[config.mk]
export PLATFORM = ihp-sg13g2
export DESIGN_NAME = bs_frame_ctrl
export DESIGN_NICKNAME = d
export VERILOG_FILES = /design/src/rtl/bs_frame_ctrl.sv
export SDC_FILE = /design/constraint.sdc
export NUM_CORES = 1
export LEC_CHECK = 0
export ABC_AREA = 1
export CAP_MARGIN = 10
export CORE_AREA = 20 20 136 139
export DETAILED_ROUTE_END_ITERATION = 10
export DIE_AREA = 0 0 156 159
export DONT_BUFFER_PORTS = 1
export GPL_TIMING_DRIVEN = 0
export REMOVE_ABC_BUFFERS = 1
export SETUP_SLACK_MARGIN = 0.1
export SLEW_MARGIN = 30
export SYNTH_ARGS = -nofsm -noshare
export SYNTH_HDL_FRONTEND = slang
export SYNTH_SLANG_ARGS = --single-unit
[constraint.sdc]
create_clock -name clk -period 1.4 [get_ports clk]
set_input_delay 0.14 -clock clk [delete_from_list [all_inputs] [get_ports clk]]
set_output_delay 0.14 -clock clk [all_outputs]
set_load 0.05 [all_outputs]
[src/rtl/bs_frame_ctrl.sv]
// bs_frame_ctrl: shifts a parallel operand into a bit-serial datapath and reassembles the serial result.
// Optional macro BS_FRAME_CARRY_EN adds out_carry, the datapath carry captured one cycle after the last bit.
module bs_frame_ctrl #(
  parameter int WIDTH   = 8,
  parameter int TIMEOUT = 64
) (
  input  logic             clk,
  input  logic             reset,
  input  logic             in_valid,
  output logic             in_ready,
  input  logic [WIDTH-1:0] in_data,
  output logic             bs_a,
  output logic             bs_isync,
  input  logic             bs_q,
  input  logic             bs_osync,
  input  logic             bs_ocarry,
  output logic             out_valid,
  input  logic             out_ready,
  output logic [WIDTH-1:0] out_data,
`ifdef BS_FRAME_CARRY_EN
  output logic             out_carry,
`endif
  output logic             err_tmo
);

  localparam int CW = $clog2(WIDTH + 1);
  localparam int TW = $clog2(TIMEOUT + 1);
  localparam logic [CW-1:0] LAST = CW'(WIDTH - 1);
  localparam logic [CW-1:0] FULL = CW'(WIDTH);
  localparam logic [TW-1:0] TMAX = TW'(TIMEOUT);

  typedef enum logic [2:0] {
    S_IDLE, S_SEND, S_WAIT, S_COLLECT, S_CARRY, S_HOLD
  } state_t;

`ifdef BS_FRAME_CARRY_EN
  localparam state_t DONE_ST = S_CARRY;
`else
  localparam state_t DONE_ST = S_HOLD;
`endif

  state_t           r_state, w_next;
  logic [WIDTH-1:0] r_shreg, r_res, r_out_data;
  logic [CW-1:0]    r_bitcnt, r_colcnt;
  logic [TW-1:0]    r_tmo;
  logic             r_seen;
  logic             w_active, w_start, w_cap, w_last, w_tmo;

  // The collector listens from the first SEND cycle, so a short datapath may return bits while still sending.
  assign w_active = (r_state == S_SEND) || (r_state == S_WAIT) || (r_state == S_COLLECT);
  assign w_start  = w_active && !r_seen && bs_osync;
  assign w_cap    = w_start || (w_active && r_seen && (r_colcnt != FULL));
  assign w_last   = w_cap && (r_colcnt == LAST);
  assign w_tmo    = ((r_state == S_SEND) || (r_state == S_WAIT)) && !r_seen && (r_tmo == TMAX);

  always_ff @(posedge clk) begin
    // NOTE: non-blocking assignments so every register samples pre-edge values, regardless of statement order.
    if (reset) begin
      r_state    <= S_IDLE;
      r_shreg    <= '0;
      r_res      <= '0;
      r_out_data <= '0;
      r_bitcnt   <= '0;
      r_colcnt   <= '0;
      r_tmo      <= '0;
      r_seen     <= 1'b0;
    end else begin
      r_state <= w_next;
      if ((r_state == S_IDLE) && in_valid) begin
        r_shreg  <= in_data;
        r_bitcnt <= '0;
        r_colcnt <= '0;
        r_tmo    <= '0;
        r_seen   <= 1'b0;
      end else begin
        if (r_state == S_SEND) begin
          r_shreg <= r_shreg >> 1;
          if (r_bitcnt != FULL) r_bitcnt <= r_bitcnt + 1'b1;
        end
        if (w_active && !r_seen && (r_tmo != TMAX)) r_tmo <= r_tmo + 1'b1;
        if (w_start) r_seen <= 1'b1;
        if (w_cap) begin
          r_res    <= {bs_q, r_res[WIDTH-1:1]};
          r_colcnt <= r_colcnt + 1'b1;
        end
        if (w_last) r_out_data <= {bs_q, r_res[WIDTH-1:1]};
      end
    end
  end

  always_comb begin
    // NOTE: default first so every path assigns w_next and no latch is inferred.
    w_next = r_state;
    unique case (r_state)
      S_IDLE:    if (in_valid) w_next = S_SEND;
      S_SEND: begin
        if (w_tmo)                   w_next = S_IDLE;
        else if (w_last)             w_next = DONE_ST;
        else if (r_bitcnt == LAST)   w_next = (r_seen || w_start) ? S_COLLECT : S_WAIT;
      end
      S_WAIT: begin
        if (w_tmo)        w_next = S_IDLE;
        else if (w_start) w_next = S_COLLECT;
      end
      S_COLLECT: if (w_last) w_next = DONE_ST;
      S_CARRY:   w_next = S_HOLD;
      S_HOLD:    if (out_ready) w_next = S_IDLE;
      default:   w_next = S_IDLE;
    endcase
  end

  always_comb begin
    in_ready  = 1'b0;
    bs_a      = 1'b0;
    bs_isync  = 1'b0;
    out_valid = 1'b0;
    err_tmo   = 1'b0;
    if (!reset) begin
      in_ready  = (r_state == S_IDLE);
      out_valid = (r_state == S_HOLD);
      err_tmo   = w_tmo;
      if (r_state == S_SEND) begin
        bs_a     = r_shreg[0];
        bs_isync = (r_bitcnt == '0);
      end
    end
  end

  assign out_data = r_out_data;

`ifdef BS_FRAME_CARRY_EN
  logic r_out_carry;
  always_ff @(posedge clk) begin
    if (reset)                  r_out_carry <= 1'b0;
    else if (r_state == S_CARRY) r_out_carry <= bs_ocarry;
  end
  assign out_carry = r_out_carry;
`else
  logic w_unused_ocarry;
  assign w_unused_ocarry = bs_ocarry;
`endif

endmodule

==> results.json, run 1 <==
{
  "status": "finished, final reports clean",
  "fmax_mhz": 764,
  "routabilityCongestion": 0.459,
  "vias_per_cell": 5.31,
  "setup_viol_count_final": 0,
  "synth_seq_area_share": 0.525,
  "row_count": 30,
  "critPathRequiredTime_ps": 1510,
  "grt-ovfl-total": 0,
  "initial_utilization": 0.299,
  "critical_path_arrival_ps": 1420,
  "maxCapViolCount": 0,
  "wirelength_um": 6830,
  "worst-slew-pin-transition_ps": 510,
  "nNetsFinal": 355,
  "tritoncts": "done",
  "drt.antenna.violating_nets": 0,
  "hold_depth": 2,
  "htree_levels": 3,
  "worstSetupStartpointType": "flip-flop",
  "timing.rr.end": "r_state[1]",
  "power.switching_mw": 0.941,
  "holdWs_ps": 44.8,
  "yosys_warnings": 1,
  "fin_crit_sh": 0.935,
  "metal4_length_um": 134,
  "finalMaxSlewViolations": 0,
  "drt_iter0_drc": 100,
  "syn_area_per_cell_um2": 15.2,
  "highest_layer": "Metal4",
  "p_int_mw": 2.61,
  "syn_to_final_growth_pct": 22.8,
  "rrSetupSlack_ps": 90,
  "port_buffers": 0,
  "p_leak_nw": 536,
  "cts_buffer_depth": 2,
  "yosys.cell_types.count": 30,
  "clkTransAtPathRegs_ps": 50,
  "yosys-top-cells-count": "42 x dfrbpq_1, 34 x nand2_1, 32 x inv_1",
  "reg2reg_from": "r_state[2]",
  "num-fill-cells": 859,
  "min_path_type": "primary input to flip-flop",
  "critPathMaxStageDelay_ps": 220,
  "rsz0062_at_grt": "yes",
  "die_w_um": 156,
  "root_buffer": "buf_4",
  "final_util": 0.367,
  "synth_top_area_frac": 0.525,
  "vias": 1826,
  "startpoint": "r_state[2]",
  "fp.coreArea_um2": 13100,
  "yosys.area.top_type": "dfrbpq_1",
  "path_max_fanout": 4,
  "ys_top_cells_by_area": "dfrbpq_1 53%, a21oi_1 7.2%, nand2_1 6.3%, inv_1 4.4%, nor2_1 4.1%",
  "p_comb_frac": 0.286,
  "seqPwrFrac": 0.565,
  "grt_max_degree": 9,
  "antenna_found_initial": 0,
  "drc_errors": 0,
  "grtUsageTotal": 0.0396,
  "worstSetupEndpointType": "flip-flop",
  "ioPinCount": 28,
  "tap_cells": 0,
  "die_area_um2": 24800,
  "yosysMostFrequentCell": "dfrbpq_1",
  "place_hpwl_um": 4890,
  "p_clk_frac": 0.150,
  "ir_drop_uv": 8930,
  "hold_violations": 0,
  "drv_fanout": 0,
  "grt_pass1_vias": 1803,
  "crit_chain": "buf_8, inv_8, nor2b_2, nand3_1, nand2_2, buf_8, nand2_2, buf_8, nand3_1, buf_4, nand2_2, nand2_1, nor2b_2",
  "syn-cell-area_um2": 3920,
  "numCtsBuffers": 9,
  "path_class": "flip-flop to flip-flop",
  "dr.pass1.iters": 4,
  "dominantRegCellSynth": "dfrbpq_1",
  "slew-limit-headroom": 0.797,
  "worst_clock_skew_ps": 7.26,
  "grt_pass1_wl_um": 10900,
  "die_h_um": 159,
  "cp-endpoint": "r_state[1]",
  "wire_per_inst_um": 19.9,
  "min_period_ps": 1310,
  "cellPowerDensity_nw_per_um2": 738,
  "drive_gt1_frac": 0.151,
  "metal2_length_um": 4140,
  "cts.sinks": 42,
  "switching_share": 0.265,
  "diodes": 0,
  "rr_worst_depth": 13,
  "netlist_instances": 258,
  "power_mw": 3.55,
  "crit_slowest_cell": "dfrbpq_2",
  "metal3_wirelength_um": 2560,
  "synth_seq_cells": 42,
  "hold_start": "in_data[7]",
  "clk_latency_ps": 240
}
==> worst min path at each step <==
stage | slack (ps) | to
CTS | 30 | r_shreg[7]
detailed placement | 200 | r_shreg[5]
global route | 30 | r_shreg[7]
finish | 40 | r_shreg[7]
floorplan | 190 | r_shreg[0]
global placement | 200 | r_shreg[5]
==> worst max-delay path, delay by kind of cell (launching register included) <==
| kind | cells | cell delay, ps |
|---|---|---|
| flip-flops | 1 | 220 |
| buffers and inverters | 5 | 390 |
| AND/OR/NAND/NOR | 8 | 590 |
==> power by group through the flow <==
| stage | logic, mW | clock network, mW | registers [mW] |
|---|---|---|---|
| 2_1_floorplan | 0.596 | 0 | 2.01 |
| 3_3_place_gp | 0.706 | 0 | 2.03 |
| 3_5_place_dp | 0.749 | 0 | 2.03 |
| 4_1_cts | 0.891 | 0.551 | 2.01 |
| 5_1_grt | 1.13 | 0.604 | 2.02 |
| 6_report | 1.01 | 0.531 | 2.01 |
==> sequential cells by signal (all words and copies together) (netlist names) <==
register	count
r_shreg	8
r_res	7
r_seen	1
r_state	3
out_data	8
r_colcnt	4
r_tmo	7
r_bitcnt	4
==> layer usage <==
metal	GRT usage	vias up
Metal2	0.110	781
Metal1	-	1014
Metal5	0	-
Metal3	0.0549	31
Metal4	0	0
==> through the flow <==
step           instance area, um^2  TNS [ps]  std cells  setup WS [ps]
3_5_place_dp                  4210     -1250        303           -225
5_1_grt                       4810     -26.3        344          -9.13
4_1_cts                       4630         0        336           12.9
3_3_place_gp                  4130     -1170        291           -311
6_report                      4810         0        344           91.7
2_1_floorplan                 4130     -56.5        291          -56.5
==> cell families (layout without fill, tap and decap cells) <==
| kind of cell | after synthesis | in the layout | synth area share |
|---|---|---|---|
| and+or+nand+nor | 110 | 110 | 0.241 |
| AOI/OAI and AO/OA | 57 | 57 | 0.142 |
| buffers and inverters | 45 | 90 | 0.0796 |
| xor gates and xnor gates | 3 | 3 | 0.0111 |
| other | 1 | 42 | 0.00185 |
| DFF | 42 | 42 | 0.525 |
==> cell usage in the layout, fill, tap and decap left out, types with 12 or more instances in the layout <==
cell       n
tiehi     42
dfrbpq_1  39
inv_1     37
nand2_1   32
a21oi_1   31
buf_1     24
nor2_1    19
o21ai_1   17
nor3_1    13
buf_4     12
==> cell type report <==
type / instances / area [um^2] / share of cell area
repair buffers: 38 / 463 / 0.0961
clock inverters: 6 / 32.7 / 0.00678
clock buffers: 9 / 131 / 0.0271
multi-input cells: 170 / 1590 / 0.331
flip-flops and latches: 42 / 2060 / 0.429
tie cells: 42 / 305 / 0.0633
inverters: 37 / 227 / 0.0471
==> what timing repair did <==
| action | CTS | global route |
|---|---|---|
| endpoints found under the hold margin | 8 | 0 |
| pin swaps | 6 | 9 |
| hold buffers | 1 | 0 |
| gates resized for setup | 18 | 20 |
| endpoints found under the setup margin | 25 | 26 |
| cloned | 0 | 0 |
| setup buffers | 17 | 8 |
Power figures use the tool's default switching activity.
==> inputs of run 2 (changes only) <==
--- a/config.mk
+++ b/config.mk
@@ -6,11 +6,11 @@
 export NUM_CORES = 1
 export LEC_CHECK = 0
 export ABC_AREA = 1
+export BUFFER_PORTS_ARGS = -buffer_cell sg13g2_buf_4
 export CAP_MARGIN = 10
-export CORE_AREA = 20 20 136 139
+export CORE_AREA = 35 35 151 154
 export DETAILED_ROUTE_END_ITERATION = 10
-export DIE_AREA = 0 0 156 159
-export DONT_BUFFER_PORTS = 1
+export DIE_AREA = 0 0 186 189
 export GPL_TIMING_DRIVEN = 0
 export REMOVE_ABC_BUFFERS = 1
 export SETUP_SLACK_MARGIN = 0.1
==> run 2 against run 1 <==
Register-to-register slack barely moved. Via count rose by 2.0%. Clock power fell by 2%. Wire length rose by 4.1%. Flip-flop and latch count did not move. Fmax rose by 0.92%. Design area rose by 4.4%. Global-route usage fell by 1.2 points. Worst hold slack improved by 55 ps. Total power fell by 1.4%. Critical endpoint unchanged. Highest routed layer unchanged.
==> results.json, run 2 (same netlist as run 1, synthesis figures left out) <==
{
  "place_inst": 331,
  "worst-slew-pin-transition_ps": 307,
  "initial_utilization": 0.299,
  "metal2_length_um": 4380,
  "antenna_found_initial": 0,
  "hold_depth": 3,
  "hold_start": "in_data[7]",
  "die_w_um": 186,
  "hold_end": "r_shreg[7]",
  "grtUsageTotal": 0.0280,
  "worst_clock_skew_ps": 3.13,
  "p_comb_frac": 0.275,
  "grt-ovfl-total": 0,
  "p_clk_frac": 0.149,
  "fin_crit_sh": 0.926,
  "final_cell_area_um2": 5020,
  "final_util": 0.383,
  "seqPwrFrac": 0.576,
  "fmax_mhz": 771,
  "ir_drop_uv": 5650,
  "hold_violations": 0,
  "cp.buffers_inverters": 5,
  "ioPinCount": 28,
  "metal4_length_um": 123,
  "finalSetupTns_ps": 0,
  "layout_commonest_cell": "tiehi",
  "postCtsHoldBufs": 0,
  "grt_pass1_wl_um": 11100,
  "metal3_wirelength_um": 2610,
  "path_class": "flip-flop to flip-flop",
  "rr_worst_depth": 13,
  "cp_common_cell": "nand2_2",
  "grt_pass1_vias": 1832,
  "grt_max_degree": 9,
  "row_count": 30,
  "die_area_um2": 35200,
  "worstSetupStartpointType": "flip-flop",
  "maxCapViolCount": 0,
  "reg2reg_from": "r_state[2]",
  "rrSetupSlack_ps": 100,
  "tritoncts": "done",
  "switching_share": 0.262,
  "port_buffers": 26,
  "clk_latency_ps": 230,
  "syn_to_final_growth_pct": 28.2,
  "drt.antenna.violating_nets": 0,
  "tap_cells": 0,
  "min_period_ps": 1300,
  "vias_per_cell": 5.13,
  "critPathRequiredTime_ps": 1520,
  "drive_gt1_frac": 0.193,
  "crit_chain": "buf_1, buf_1, nor3_2, nand2_1, nand2_2, buf_8, nand2_2, buf_8, nand3_1, buf_4, nand2_2, nand2_1, nor2b_2",
  "finalMaxSlewViolations": 0,
  "place_hpwl_um": 5460,
  "clkTransAtPathRegs_ps": 50,
  "status": "finished, final reports clean",
  "wirelength_um": 7110,
  "cts_buffer_depth": 2,
  "numCtsBuffers": 9,
  "cellPowerDensity_nw_per_um2": 697,
  "die_h_um": 189,
  "dpl_worst_slack_ps": -193,
  "fin_cells": 363,
  "htree_levels": 3,
  "vias": 1862,
  "root_buffer": "buf_4",
  "power_mw": 3.50,
  "rsz0062_at_grt": "yes",
  "nNetsFinal": 374,
  "crit_slowest_cell": "dfrbpq_2",
  "fp.coreArea_um2": 13100,
  "path_max_fanout": 5,
  "drt_iter0_drc": 89,
  "worstSetupEndpointType": "flip-flop",
  "dr.pass1.iters": 4,
  "critical_path_arrival_ps": 1410,
  "critPathMaxStageDelay_ps": 230,
  "drc_errors": 0,
  "routabilityCongestion": 0.470,
  "setup_viol_count_final": 0,
  "most-common-layout-cells": "42 x tiehi, 39 x dfrbpq_1, 38 x inv_1, 38 x buf_4, 33 x nand2_1",
  "p_int_mw": 2.59,
  "timing.rr.end": "r_state[1]",
  "slew-limit-headroom": 0.878,
  "diodes": 0,
  "min_path_type": "primary input to flip-flop",
  "p_leak_nw": 529,
  "holdWs_ps": 99.5,
  "dpl_cell_area_um2": 4600,
  "highest_layer": "Metal4",
  "wire_per_inst_um": 19.6,
  "drv_fanout": 0,
  "path_delay_family": "simple AND/OR/NAND/NOR gates",
  "worst_slack_ps": 104,
  "power.switching_mw": 0.917,
  "cts.sinks": 42
}
[run 2: cell count changes in the layout (fill, tap and decap cells not counted), sizes merged]
cell         before  now
dlygate4sd3       1    0
buf              46   66
[run 2: how the worst max path moves through the flow]
stage               startpoint         end  slack (ps)  depth (start not counted)
detailed placement  r_state[2]  r_state[0]        -190                         11
CTS                 r_state[2]  r_state[2]         100                         12
floorplan           r_state[2]    bs_isync         -60                          3
finish              r_state[2]  r_state[1]         100                         13
global route        r_state[2]  r_state[0]          40                         13
global placement    r_state[2]  r_state[2]        -220                          9
[run 2: repair_timing]
item | in CTS | in global routing
pin swaps | 2 | 7
resized for setup | 12 | 9
endpoints found under the setup margin | 23 | 13
cloned | 0 | 0
setup buffers | 3 | 14
[run 2: layout make-up]
cell class / instances / area (um^2)
clock inverters: 6 / 32.7
repair buffers: 57 / 693
fillers: 840 / 8090
flip-flops and latches: 42 / 2060
multi-input cells: 170 / 1580
inverters: 37 / 221
clock buffers: 9 / 131
tie cells: 42 / 305
[run 2: power groups by stage]
stage	registers, mW	clock network [mW]	logic (mW)
finish	2.02	0.522	0.965
global route	2.03	0.591	1.08
CTS	2.02	0.546	0.849
detailed placement	2.04	0	0.796
global placement	2.03	0	0.754
floorplan	2.01	0	0.596
[run 2: metal layers]
layer	global-route usage	vias up
Metal1	-	1049
Metal2	0.0774	779
Metal3	0.0382	34
Metal4	0	0
Metal5	0	-
[run 2: worst register-to-register path, delay by kind of cell, from the launching register on]
family | cells | stage delay (ps)
flops | 1 | 230
simple gates | 8 | 500
buf+inv | 5 | 450
==> inputs of run 3 (changes only) <==
--- a/config.mk
+++ b/config.mk
@@ -11,7 +11,6 @@
 export CORE_AREA = 35 35 151 154
 export DETAILED_ROUTE_END_ITERATION = 10
 export DIE_AREA = 0 0 186 189
-export GPL_TIMING_DRIVEN = 0
 export REMOVE_ABC_BUFFERS = 1
 export SETUP_SLACK_MARGIN = 0.1
 export SLEW_MARGIN = 30
==> run 3 against run 2 <==
Clock-buffer cell count unchanged. Fmax up 5.6%. Global-route usage about the same. Die area unchanged. Clock power up 1%. Cell count down 2.8%. Worst hold slack better by 3.4 ps. Combinational power down 11%. Sequential power about the same. Sequential share of layout area up 1.2 points. Design area down 3.0%. Largest cell class unchanged. Largest power group unchanged.
==> results.json, run 3 (same netlist as run 1, synthesis figures left out) <==
{
  "status": "finished, final reports clean",
  "regArea_um2": 2060,
  "maxCapViolCount": 0,
  "metal4_length_um": 79,
  "grtUsageTotal": 0.0277,
  "initial_utilization": 0.299,
  "hold_start": "in_data[7]",
  "antenna_found_initial": 0,
  "fp.coreArea_um2": 13100,
  "hold_violations": 0,
  "p_leak_nw": 527,
  "clkTransAtPathRegs_ps": 50,
  "power.switching_mw": 0.901,
  "metal3_wirelength_um": 2500,
  "drv_fanout": 0,
  "vias": 1842,
  "multi_input_area_um2": 1570,
  "rsz0062_at_grt": "yes",
  "holdWs_ps": 103,
  "diodes": 0,
  "grt_max_degree": 9,
  "grt_pass1_wl_um": 11100,
  "critPathRequiredTime_ps": 1260,
  "root_buffer": "buf_4",
  "cts_buffer_depth": 2,
  "postCtsHoldBufs": 0,
  "metal2_length_um": 4270,
  "min_period_ps": 1230,
  "worstSetupEndpointType": "primary output",
  "die_h_um": 189,
  "min_path_type": "primary input to flip-flop",
  "switching_share": 0.265,
  "setup_viol_count_final": 0,
  "ir_drop_uv": 6680,
  "die_area_um2": 35200,
  "syn_to_final_growth_pct": 24.3,
  "drt.antenna.violating_nets": 0,
  "cellPowerDensity_nw_per_um2": 699,
  "finalSetupTns_ps": 0,
  "critical_path_arrival_ps": 1090,
  "tritoncts": "done",
  "dpl_cell_area_um2": 4610,
  "highest_layer": "Metal4",
  "place_hpwl_um": 5290,
  "worst_clock_skew_ps": 5.02,
  "htree_levels": 3,
  "layout_commonest_cell": "tiehi",
  "path_class": "flip-flop to primary output",
  "seqPwrFrac": 0.594,
  "final_cell_area_um2": 4870,
  "finalMaxSlewViolations": 0,
  "power_mw": 3.41,
  "wire_per_inst_um": 19.4,
  "num-fill-cells": 887,
  "p_comb_frac": 0.251,
  "worst-slew-pin-transition_ps": 294,
  "p_int_mw": 2.50,
  "slew-limit-headroom": 0.883,
  "grt_pass1_vias": 1872,
  "most-common-layout-cells": "42 x tiehi, 40 x dfrbpq_1, 38 x inv_1, 34 x buf_4, 33 x nand2_1",
  "p_clk_frac": 0.155,
  "dr.pass1.iters": 4,
  "cts.sinks": 42,
  "nNetsFinal": 364,
  "ioPinCount": 28,
  "row_count": 30,
  "grt-ovfl-total": 0,
  "path_max_fanout": 5,
  "routabilityCongestion": 0.469,
  "fin_crit_sh": 0.877,
  "tap_cells": 0,
  "reg2reg_from": "r_state[1]",
  "vias_per_cell": 5.22,
  "wirelength_um": 6840,
  "clk_latency_ps": 230,
  "drc_errors": 0,
  "fmax_mhz": 814,
  "die_w_um": 186,
  "numCtsBuffers": 9,
  "drive_gt1_frac": 0.178,
  "worstSetupStartpointType": "flip-flop",
  "startpoint": "r_state[0]",
  "drt_iter0_drc": 84,
  "port_buffers": 26
}
==> run 3: cell types whose count changed in the layout (fill, tap and decap cells not counted), sizes merged <==
cell  previous run  this run
buf             66        56
==> run 3: final timing paths <==
kind	to	slack (ps)	depth (start not counted)
worst min-delay path	r_shreg[7]	100	3
worst min register to register	out_data[0]	290	2
worst max register to register	r_state[1]	190	9
worst max-delay path	bs_isync	170	6
==> run 3: stage by stage <==
| stage | setup WS (ps) | util | std cells |
|---|---|---|---|
| finish | 172 | 0.371 | 353 |
| global route | 64.8 | 0.371 | 353 |
| CTS | 109 | 0.365 | 348 |
| detailed placement | 178 | 0.352 | 332 |
| global placement | 179 | 0.352 | 332 |
| floorplan | -56.5 | - | 291 |
==> run 3: final cells by class <==
class | instances | area share
clock buffer | 9 | 0.0268
clock inverter | 6 | 0.00670
inverter | 37 | 0.0454
multi-input combinational | 170 | 0.323
sequential | 42 | 0.423
tie | 42 | 0.0626
timing repair buffer | 47 | 0.112
==> run 3: power by group through the flow <==
stage / clock (mW) / combinational [mW] / sequential [mW]
final: 0.528 / 0.857 / 2.02
after global routing: 0.600 / 0.965 / 2.04
after CTS: 0.551 / 0.808 / 2.02
after detailed placement: 0 / 0.800 / 2.04
after global placement: 0 / 0.789 / 2.03
after floorplan: 0 / 0.596 / 2.01
==> run 3: critical path: stages, from the launching register on <==
cell,delay [ps]
dfrbpq_2,210
inv_2,60
nor3_2,120
buf_2,110
inv_1,60
nor4_2,160
buf_8,130
==> run 3: repair_timing <==
action,in CTS,in global routing
pin swaps,1,3
resized for setup,1,10
setup buffers,1,5
setup endpoints to repair,2,9
==> run 3: per-layer routing <==
layer   GRT usage  vias up
Metal1          -     1026
Metal2     0.0753      796
Metal3     0.0388       20
Metal4          0        0
Metal5          0        -
